**config.mk**
```make
export PLATFORM = ihp-sg13g2
export DESIGN_NAME = dffer_pipe
export DESIGN_NICKNAME = d
export VERILOG_FILES = /design/src/rtl/dffer_pipe.sv
export SDC_FILE = /design/constraint.sdc
export NUM_CORES = 1
export LEC_CHECK = 0
export BUFFER_PORTS_ARGS = -buffer_cell sg13g2_buf_4
export CORE_ASPECT_RATIO = 0.6
export CORE_MARGIN = 25
export CORE_UTILIZATION = 37
export DETAILED_ROUTE_END_ITERATION = 7
export PLACE_DENSITY_LB_ADDON = 0.15
export SYNTH_ARGS = -nofsm -noshare
export SYNTH_HDL_FRONTEND = slang
export SYNTH_SLANG_ARGS = --single-unit
```
**constraint.sdc**
```tcl
create_clock -name clk -period 0.9 [get_ports clk]
set_input_delay 0.135 -clock clk [delete_from_list [all_inputs] [get_ports clk]]
set_output_delay 0.135 -clock clk [all_outputs]
set_load 0.005 [all_outputs]
```
**src/rtl/dffer_pipe.sv**
```systemverilog
// dffer_pipe: WIDTH-bit, DEPTH-stage elastic register pipeline.
// Each stage carries a valid bit; a combinational ready chain lets bubbles
// collapse so the chain only stalls where a valid item cannot move forward.
// Global enable E freezes everything; flush drops all in-flight items.
module dffer_pipe #(
    parameter int                 WIDTH     = 8,
    parameter int                 DEPTH     = 4,
    parameter logic [WIDTH-1:0]   RESET_VAL = '0
) (
    input  logic                         clk,
    input  logic                         R,
    input  logic                         E,
    input  logic                         flush,
    input  logic                         in_valid,
    output logic                         in_ready,
    input  logic [WIDTH-1:0]             in_data,
    output logic                         out_valid,
    input  logic                         out_ready,
    output logic [WIDTH-1:0]             out_data,
    output logic [$clog2(DEPTH+1)-1:0]   count
);

    localparam int CW = $clog2(DEPTH+1);

    logic [DEPTH-1:0] valid_q, valid_d;
    logic [WIDTH-1:0] data_q [DEPTH];
    logic [WIDTH-1:0] data_d [DEPTH];
    logic [CW-1:0]    count_q, count_d;

    // rdy[i]: stage i may load from upstream this cycle; rdy[DEPTH] is the sink.
    logic [DEPTH:0]   rdy;
    logic             in_xfer;
    logic             out_xfer;

    // Ready chain built back-to-front through a scalar so there is no
    // self-referencing vector in the combinational loop.
    always_comb begin
        logic chain;
        chain      = out_ready;
        rdy        = '0;
        rdy[DEPTH] = out_ready;
        for (int i = DEPTH - 1; i >= 0; i--) begin
            chain  = ~valid_q[i] | chain;
            rdy[i] = chain;
        end
    end

    // Handshake outputs; enable gates both ends so a frozen pipe is invisible.
    always_comb begin
        in_ready  = rdy[0] & E & ~flush;
        out_valid = valid_q[DEPTH-1] & E;
        out_data  = data_q[DEPTH-1];
        count     = count_q;
        in_xfer   = in_valid & in_ready;
        out_xfer  = out_valid & out_ready;
    end

    // Next-state: flush clears valids only, enable shifts every ready stage.
    always_comb begin
        valid_d = valid_q;
        count_d = count_q;
        for (int i = 0; i < DEPTH; i++) begin
            data_d[i] = data_q[i];
        end

        if (flush) begin
            valid_d = '0;
            count_d = '0;
        end else if (E) begin
            if (rdy[0]) begin
                valid_d[0] = in_valid;
                data_d[0]  = in_data;
            end
            for (int i = 1; i < DEPTH; i++) begin
                if (rdy[i]) begin
                    valid_d[i] = valid_q[i-1];
                    data_d[i]  = data_q[i-1];
                end
            end
            case ({in_xfer, out_xfer})
                2'b10:   count_d = count_q + CW'(1);
                2'b01:   count_d = count_q - CW'(1);
                default: count_d = count_q;
            endcase
        end
    end

    // State registers; reset reloads data stages so out_data is defined.
    always_ff @(posedge clk) begin
        if (R) begin
            valid_q <= '0;
            count_q <= '0;
            for (int i = 0; i < DEPTH; i++) begin
                data_q[i] <= RESET_VAL;
            end
        end else begin
            valid_q <= valid_d;
            count_q <= count_d;
            for (int i = 0; i < DEPTH; i++) begin
                data_q[i] <= data_d[i];
            end
        end
    end

endmodule

```
Yosys cells after proc, flatten, opt, wreduce, memory -nomap -nowiden
Memories as Yosys holds them, arrays and structs flattened.
Cells that the tools add are included.
- add/sub/neg operators: 2
- multiply operators: 0
- div/mod/pow operators: 0
- order comparisons: 0
- equal/unequal tests: 2
- shift operators: 0
- muxes and demuxes: 14
- bitwise operators: 18
- reductions and logical operators: 7
- operator list (kind ; count):
    32-bit 2-to-1 mux ; 2
    8-bit 2-to-1 mux ; 8
    2-bit AND reduction ; 5
    1-bit bitwise OR ; 8
    3-bit one-hot mux with 2 select lines ; 1
    1-bit AND ; 5
    1-bit NOT ; 5
    3-bit by 1-bit adder with 3-bit output (second input constant) ; 1
    1-bit 2-to-1 mux ; 3
    3-bit by 1-bit subtractor with 3-bit output (second input constant) ; 1
    2-bit by 1-bit equality test with 1-bit output (second input constant) ; 1
    2-bit equality test (second input constant) ; 1
    2-bit nonzero test ; 1
    2-bit OR reduction ; 1
- flip-flop bits (word level): 7
- latch bits: 0
- bits in writable memories: 32
- memory bits (read-only): 0
- output and inout bits: 13
- word-level logic and storage cells: 49
- memories kept: 1
- memory list (name ; words ; bits a word ; read ports ; clocked after Yosys merged registers in ; wr ports ; line ; text):
    data_q ; 4 ; 8 ; 4 ; 0 ; 4 ; 26 ; logic [WIDTH-1:0] data_q [DEPTH];

Depth between registers and ports, before layout
Gate-level depths: netlist of run 1.
- word-level depth: 11
- gate-level depth with buffers: 6
- depth with buffers taken out: 4

Worst setup path before layout of run 1
OpenSTA, ideal clock, no wires.
- kind: register -> register
- from: register valid_q[3]
- to: register count_q[2], in the netlist count[2]
- setup time: 0.124 ns
- data arrival time: 0.814 ns
- required time: 0.776 ns
- setup slack: -0.038 ns
- stages on the path, launching flop included: 5
- buffers on the path: 0
- clock period less this slack: 0.938 ns
- cell sequence: dfrbpq_1 -> nor2b_2 -> nand3_1 -> and4_1 -> or4_1
- cells in the longest elaborated chain, start to end: 11
- ends and longest elaborated chain (element ; line ; text):
    from (decl) ; 25 ; logic [DEPTH-1:0] valid_q, valid_d;
    from (signal assigned) ; 97 ; valid_q <= valid_d;
    1-bit NOT ; 43 ; chain = ~valid_q[i] | chain;
    1-bit bitwise OR (4 in series) ; 43 ;
    1-bit AND (2 in series) ; 50 ; in_ready = rdy[0] & E & ~flush;
    1-bit AND ; 54 ; in_xfer = in_valid & in_ready;
    2-bit by 1-bit equality test with 1-bit output / 2-bit equality test (equally long branches) ; 80 ; case ({in_xfer, out_xfer})
    2-bit nonzero test (no line) ; n/a ;
    2-bit AND reduction (no line) ; n/a ;
    to (signal assigned) ; 98 ; count_q <= count_d;
    to (decl) ; 28 ; logic [CW-1:0] count_q, count_d;
Parallel ways exist; a longest one is shown, timed or not.
A chain may end at the register's enable or synchronous reset.

Worst setup path in the final report of run 1
Same ends and word-level chain as after synthesis.

==> results.sh, run 1 <==
export IMPL_drv_fanout=0
export IMPL_tapCellCount=0
export IMPL_avgRoutedWirePerCell_um=20.9
export IMPL_synth_simple_gate_area_share=0.244
export IMPL_worst_setup_path_start_kind="flip-flop"
export IMPL_antenna_found_initial=0
export IMPL_ys_types=26
export IMPL_required_ns=1.01
export IMPL_hold_viol=0
export IMPL_ant_nets=0
export IMPL_maxCapViolCount=0
export IMPL_io_buffer_count=26
export IMPL_area_growth_pct=34.2
export IMPL_rsz0062_at_grt="yes"
export IMPL_cts_tree="done"
export IMPL_ys_seq_area_frac=0.556
export IMPL_path_max_fanout=6
export IMPL_holdPathEnd="data_q[0][0]"
export IMPL_tightest_slew_ns=0.201
export IMPL_synth_seq_cells=39
export IMPL_wl_metal2_um=3440
export IMPL_multiInputGateArea_um2=1400
export IMPL_startpoint="valid_q[3]"
export IMPL_gp_congestion=0.479
export IMPL_postSynthCellCount=216
export IMPL_ios=27
export IMPL_die_width_um=174
export IMPL_power_density_nw_per_um2=742
export IMPL_synth_comb_area_leader="simple AND/OR/NAND/NOR gates"
export IMPL_finalSetupViolCount=29
export IMPL_grt_pass1_wl_um=10700
export IMPL_grt_usage=0.0435
export IMPL_period_share=1.12
export IMPL_status="finished with violations"
export IMPL_layout_setup_ws_ns=-0.111
export IMPL_regArea_um2=1910
export IMPL_core_area_um2=8890
export IMPL_cts_htree_levels=3
export IMPL_synth_largest_area_cell="dfrbpq_1"
export IMPL_layout_drive_gt1_share=0.202
export IMPL_r2r_start="valid_q[3]"
export IMPL_grt_ovfl_total=0
export IMPL_fill_cells=533
export IMPL_irDropWorstVdd_v=0.0227
export IMPL_drt_first_pass_iters=4
export IMPL_dpl_cell_count=293
export IMPL_fin_cells=321
export IMPL_grt_pass1_vias=1799
export IMPL_numCtsBuffers=9
export IMPL_remaining_drc_errors=0
export IMPL_synthXorXnorAreaFrac=0.00422
export IMPL_period_minus_slack_ns=1.01
export IMPL_cts_buffer_depth=2
export IMPL_syn_avg_cell_area_um2=15.9
export IMPL_postCtsHoldBufs=0
export IMPL_skew_ns=0.00474
export IMPL_synth_ff_type="dfrbpq_1"
export IMPL_vias=1680
export IMPL_fmax_mhz=989
export IMPL_ys_warnings_count=1
export IMPL_slew_limit_headroom=0.920
export IMPL_root_buffer="buf_4"
export IMPL_start_util=0.386
export IMPL_clkTransAtPathRegs_ns=0.04
export IMPL_critPathArrivalTime_ns=1.13
export IMPL_synth_commonest_cells="54 x nand2_1, 39 x dfrbpq_1, 34 x a21oi_1"
export IMPL_grt_max_degree=9
export IMPL_synth_top_area_share=0.556
export IMPL_clk_latency_ns=0.23
export IMPL_drt_wl_total_um=6700
export IMPL_drtIter0Drc=62
export IMPL_yosysMostFrequentCell="nand2_1"
export IMPL_synth_area_mux_share=0.00528
export IMPL_synthTopCellsByArea="dfrbpq_1 56%, nand2_1 11%, a21oi_1 9.0%, nand3_1 3.7%, buf_1 3.2%"
export IMPL_whs_path_depth=3
export IMPL_r2r_setup_slack_ns=-0.11
export IMPL_place_hpwl_um=5040
export IMPL_synthesis_area_um2=3440
export IMPL_holdCritPathClass="in -> reg"
export IMPL_rows=19
export IMPL_wl_metal4_um=65
export IMPL_synth_compound_area_frac=0.140
export IMPL_drv_slew=0
export IMPL_utilization=0.519
export IMPL_final_nets=330
export IMPL_die_y_um=125
export IMPL_clock_sinks=39
export IMPL_hold_start="in_data[0]"
export IMPL_cp_end_kind="flip-flop"
export IMPL_reg2reg_depth=6
export IMPL_wl_metal3_um=3190
export IMPL_violations="setup timing"
export IMPL_p_leak_nw=288
export IMPL_n_antenna_cell=0
export IMPL_path_class="reg -> reg"
export IMPL_vias_per_cell=5.23
export IMPL_dieArea_um2=21700
export IMPL_r2r_end="count[2]"
-- layer usage --
metal   vias up  share of wire  global-route usage
Metal5        -              0                   0
Metal1      923              -                   -
Metal3       25           0.48              0.0751
Metal2      732           0.51               0.102
Metal4        0         0.0097                   0
-- power breakdown --
group | internal (mW) | switching (mW)
combinational | 0.0811 | 0.109
clock | 0.444 | 0.406
sequential | 2.37 | 0.00936
-- layout make-up --
cell class,instances,area share
Timing Repair Buffer,71,0.180
Clock buffer,15,0.0378
Multi-Input combinational cell,154,0.303
Tie cell,39,0.0614
Clock inverter,1,0.00118
Inverter,2,0.00236
Sequential cell,39,0.415
-- through the flow --
step	area (um^2)	setup TNS (ns)	hold slack [ns]	setup WS, ns	total power, mW
3_3_place_gp	4230	-0.977	0.282	-0.0623	2.59
6_report	4610	-0.921	0.0784	-0.111	3.42
4_1_cts	4530	-0.754	0.0744	-0.102	3.43
2_1_floorplan	3710	0	0.244	0.0279	2.50
3_5_place_dp	4230	-1.67	0.288	-0.0979	2.59
5_1_grt	4610	-3.90	0.0657	-0.239	3.53
-- layout by cell type (no fill, tap or decap), drive strengths merged --
| cell type | count |
|---|---|
| nor2b | 2 |
| xnor2 | 1 |
| or4 | 1 |
| and4 | 1 |
| mux2 | 1 |
| inv | 3 |
| buf | 86 |
| and2 | 4 |
| nand2b | 4 |
| nand3 | 14 |
| o21ai | 11 |
| or2 | 1 |
| nand2 | 54 |
| dfrbpq | 39 |
| a22oi | 4 |
| nand3b | 2 |
| a221oi | 1 |
| and3 | 3 |
| nand4 | 1 |
| tiehi | 39 |
| nor3 | 3 |
| nor2 | 10 |
| nor4 | 1 |
| a21oi | 35 |
-- critical path, cell delays in order, from the launching register on --
cell      delay [ns]
dfrbpq_2        0.19
nor2b_2         0.12
buf_2           0.10
nand3_1         0.10
buf_2           0.13
a221oi_1        0.16
or4_1           0.10
-- registers in the layout, summed over array words and instances (netlist names) --
register	count
valid_q	4
count	3
data_q	32
-- repair_timing --
item                                   4_1_cts  5_1_grt
resized for setup                            7       16
pin swaps                                    9        8
endpoints found under the hold margin        0        0
setup buffers                               11        2
setup endpoints to repair                   20       38
-- cells by family after synthesis --
logic type,count (synthesis)
and+or+nand+nor,101
AOI/OAI and AO/OA,51
DFF,39
buffers and inverters,22
xor gates and xnor gates,1
muxes,1
other,1
-- worst max path at each step --
stage / end / slack, ns / cells past startpoint
finish: count[2] / -0.11 / 6
global placement: data_q[0][13] / -0.06 / 6
CTS: in_ready / -0.10 / 5
detailed placement: data_q[0][18] / -0.1 / 6
floorplan: count[1] / 0.03 / 5
global route: count[2] / -0.24 / 6
(Power assumes the default switching activity.)
==> run 2: changes to the inputs <==
- CORE_ASPECT_RATIO: 0.6 -> 1.1
==> run 2 against run 1 <==
- fmax decreased by 1.1%
- the run still ends with setup timing unresolved
- sequential cell count is the same
- non-clock buffer count down 5
- power shrank 0.87%
- sequential power hardly changed
- first-iteration DRC count is 40% higher
- routed wire length down 13%
- largest power group unchanged
- clock power decreased by 0.5%
- setup slack got worse by 0.011 ns
- final area fell by 0.31%
- cell count is 1.6% lower
- sequential share of layout area up 0.17 points
==> results.sh, run 2 (synthesis results as in run 1) <==
export IMPL_hold_viol=0
export IMPL_postCtsHoldBufs=0
export IMPL_die_y_um=151
export IMPL_grt_pass1_wl_um=9570
export IMPL_die_width_um=142
export IMPL_drt_wl_total_um=5840
export IMPL_drv_slew=0
export IMPL_start_util=0.383
export IMPL_vias_per_cell=5.02
export IMPL_path_class="reg -> reg"
export IMPL_utilization=0.513
export IMPL_path_max_fanout=5
export IMPL_violations="setup timing"
export IMPL_maxCapViolCount=0
export IMPL_clock_sinks=39
export IMPL_holdCritPathClass="in -> reg"
export IMPL_largest_register_ffs=32
export IMPL_ios=27
export IMPL_finalSetupViolCount=39
export IMPL_wl_metal3_um=2630
export IMPL_required_ns=1.01
export IMPL_root_buffer="buf_4"
export IMPL_final_nets=325
export IMPL_wl_metal4_um=21
export IMPL_power_density_nw_per_um2=738
export IMPL_grt_ovfl_total=0
export IMPL_core_area_um2=8960
export IMPL_grt_max_degree=9
export IMPL_ant_nets=0
export IMPL_period_minus_slack_ns=1.02
export IMPL_layout_setup_ws_ns=-0.123
export IMPL_fin_cells=316
export IMPL_cp_end_kind="flip-flop"
export IMPL_cts_htree_levels=3
export IMPL_status="finished with violations"
export IMPL_grt_usage=0.0406
export IMPL_slew_limit_headroom=0.927
export IMPL_layout_drive_gt1_share=0.196
export IMPL_fmax_mhz=978
export IMPL_remaining_drc_errors=0
export IMPL_critPathArrivalTime_ns=1.13
export IMPL_n_antenna_cell=0
export IMPL_tapCellCount=0
export IMPL_largest_register="data_q"
export IMPL_irDropWorstVdd_v=0.00958
export IMPL_drt_first_pass_iters=4
export IMPL_mostFrequentLayoutCell="nand2_1"
export IMPL_p_leak_nw=290
export IMPL_maxUsedRoutingLayer="Metal4"
export IMPL_rows=26
export IMPL_clk_latency_ns=0.23
export IMPL_drv_fanout=0
export IMPL_cts_buffer_depth=2
export IMPL_worst_setup_path_start_kind="flip-flop"
export IMPL_hold_ws_ns=0.0778
export IMPL_dieArea_um2=21400
export IMPL_clkTransAtPathRegs_ns=0.04
export IMPL_skew_ns=0.00653
export IMPL_numCtsBuffers=9
export IMPL_dpl_cell_count=288
export IMPL_cts_tree="done"
export IMPL_gp_congestion=0.475
export IMPL_antenna_found_initial=0
export IMPL_area_growth_pct=33.8
export IMPL_avgRoutedWirePerCell_um=18.5
export IMPL_place_hpwl_um=4400
export IMPL_p_total_mw=3.39
export IMPL_period_share=1.14
export IMPL_grt_pass1_vias=1739
export IMPL_vias=1585
export IMPL_layout_common_cells="53 x nand2_1, 39 x tiehi, 38 x buf_4"
export IMPL_drtIter0Drc=87
export IMPL_wl_metal2_um=3190
export IMPL_tightest_slew_ns=0.182
export IMPL_io_buffer_count=26
export IMPL_rsz0062_at_grt="yes"
## run 2: cell count changes in the layout (fill, tap and decap cells not counted), moves of 2 or more
| cell | change |
|---|---|
| a21oi_1 | +4 |
| a21oi_2 | -4 |
| buf_2 | -3 |
| and2_1 | -2 |
| buf_1 | -4 |
| and2_2 | +2 |
## run 2: metrics by stage
| step | instance area (um^2) | setup TNS (ns) | worst slack (ns) |
|---|---|---|---|
| after global placement | 4200 | -0.558 | -0.0587 |
| final | 4600 | -1.94 | -0.123 |
| after global routing | 4600 | -5.18 | -0.185 |
| after CTS | 4460 | -1.21 | -0.121 |
| after detailed placement | 4200 | -0.524 | -0.0486 |
| after floorplan | 3710 | 0 | 0.0279 |
## run 2: routing by layer
| layer | up-vias | GRT usage |
|---|---|---|
| Metal1 | 911 | - |
| Metal2 | 666 | 0.0988 |
| Metal3 | 8 | 0.0675 |
| Metal4 | 0 | 0 |
| Metal5 | - | 0 |
## run 2: critical path, stage by stage, from the launching register on
cell	delay, ns
dfrbpq_2	0.19
nor2b_2	0.10
buf_1	0.07
buf_2	0.08
nand3_1	0.07
buf_4	0.11
and4_1	0.08
or4_1	0.20
## run 2: worst paths after layout
path	to	start	slack, ns	cells past startpoint
worst max-delay path	count[2]	valid_q[3]	-0.12	7
worst min-delay path	data_q[0][7]	in_data[7]	0.08	3
worst max register to register	count[2]	valid_q[3]	-0.12	7
worst min register to register	data_q[0][23]	data_q[0][15]	0.29	2
## run 2: cell type report
cell class	instances	area, um^2
Timing Repair Buffer	66	833
Clock inverter	1	5.44
Inverter	2	10.9
Tie cell	39	283
Clock buffer	15	174
Fill cell	558	4370
Multi-Input combinational cell	154	1380
Sequential cell	39	1910
## run 2: power breakdown
part           switching (mW)  total [mW]  internal, mW
sequential            0.00828        2.38          2.37
clock                   0.403       0.847         0.444
combinational          0.0953       0.165        0.0696
total                   0.506        3.39          2.88
## run 2: timing repair
item                       4_1_cts  5_1_grt
pin swaps                       10       15
resized for setup                7       14
setup endpoints to repair       24       39
setup buffers                    8        4
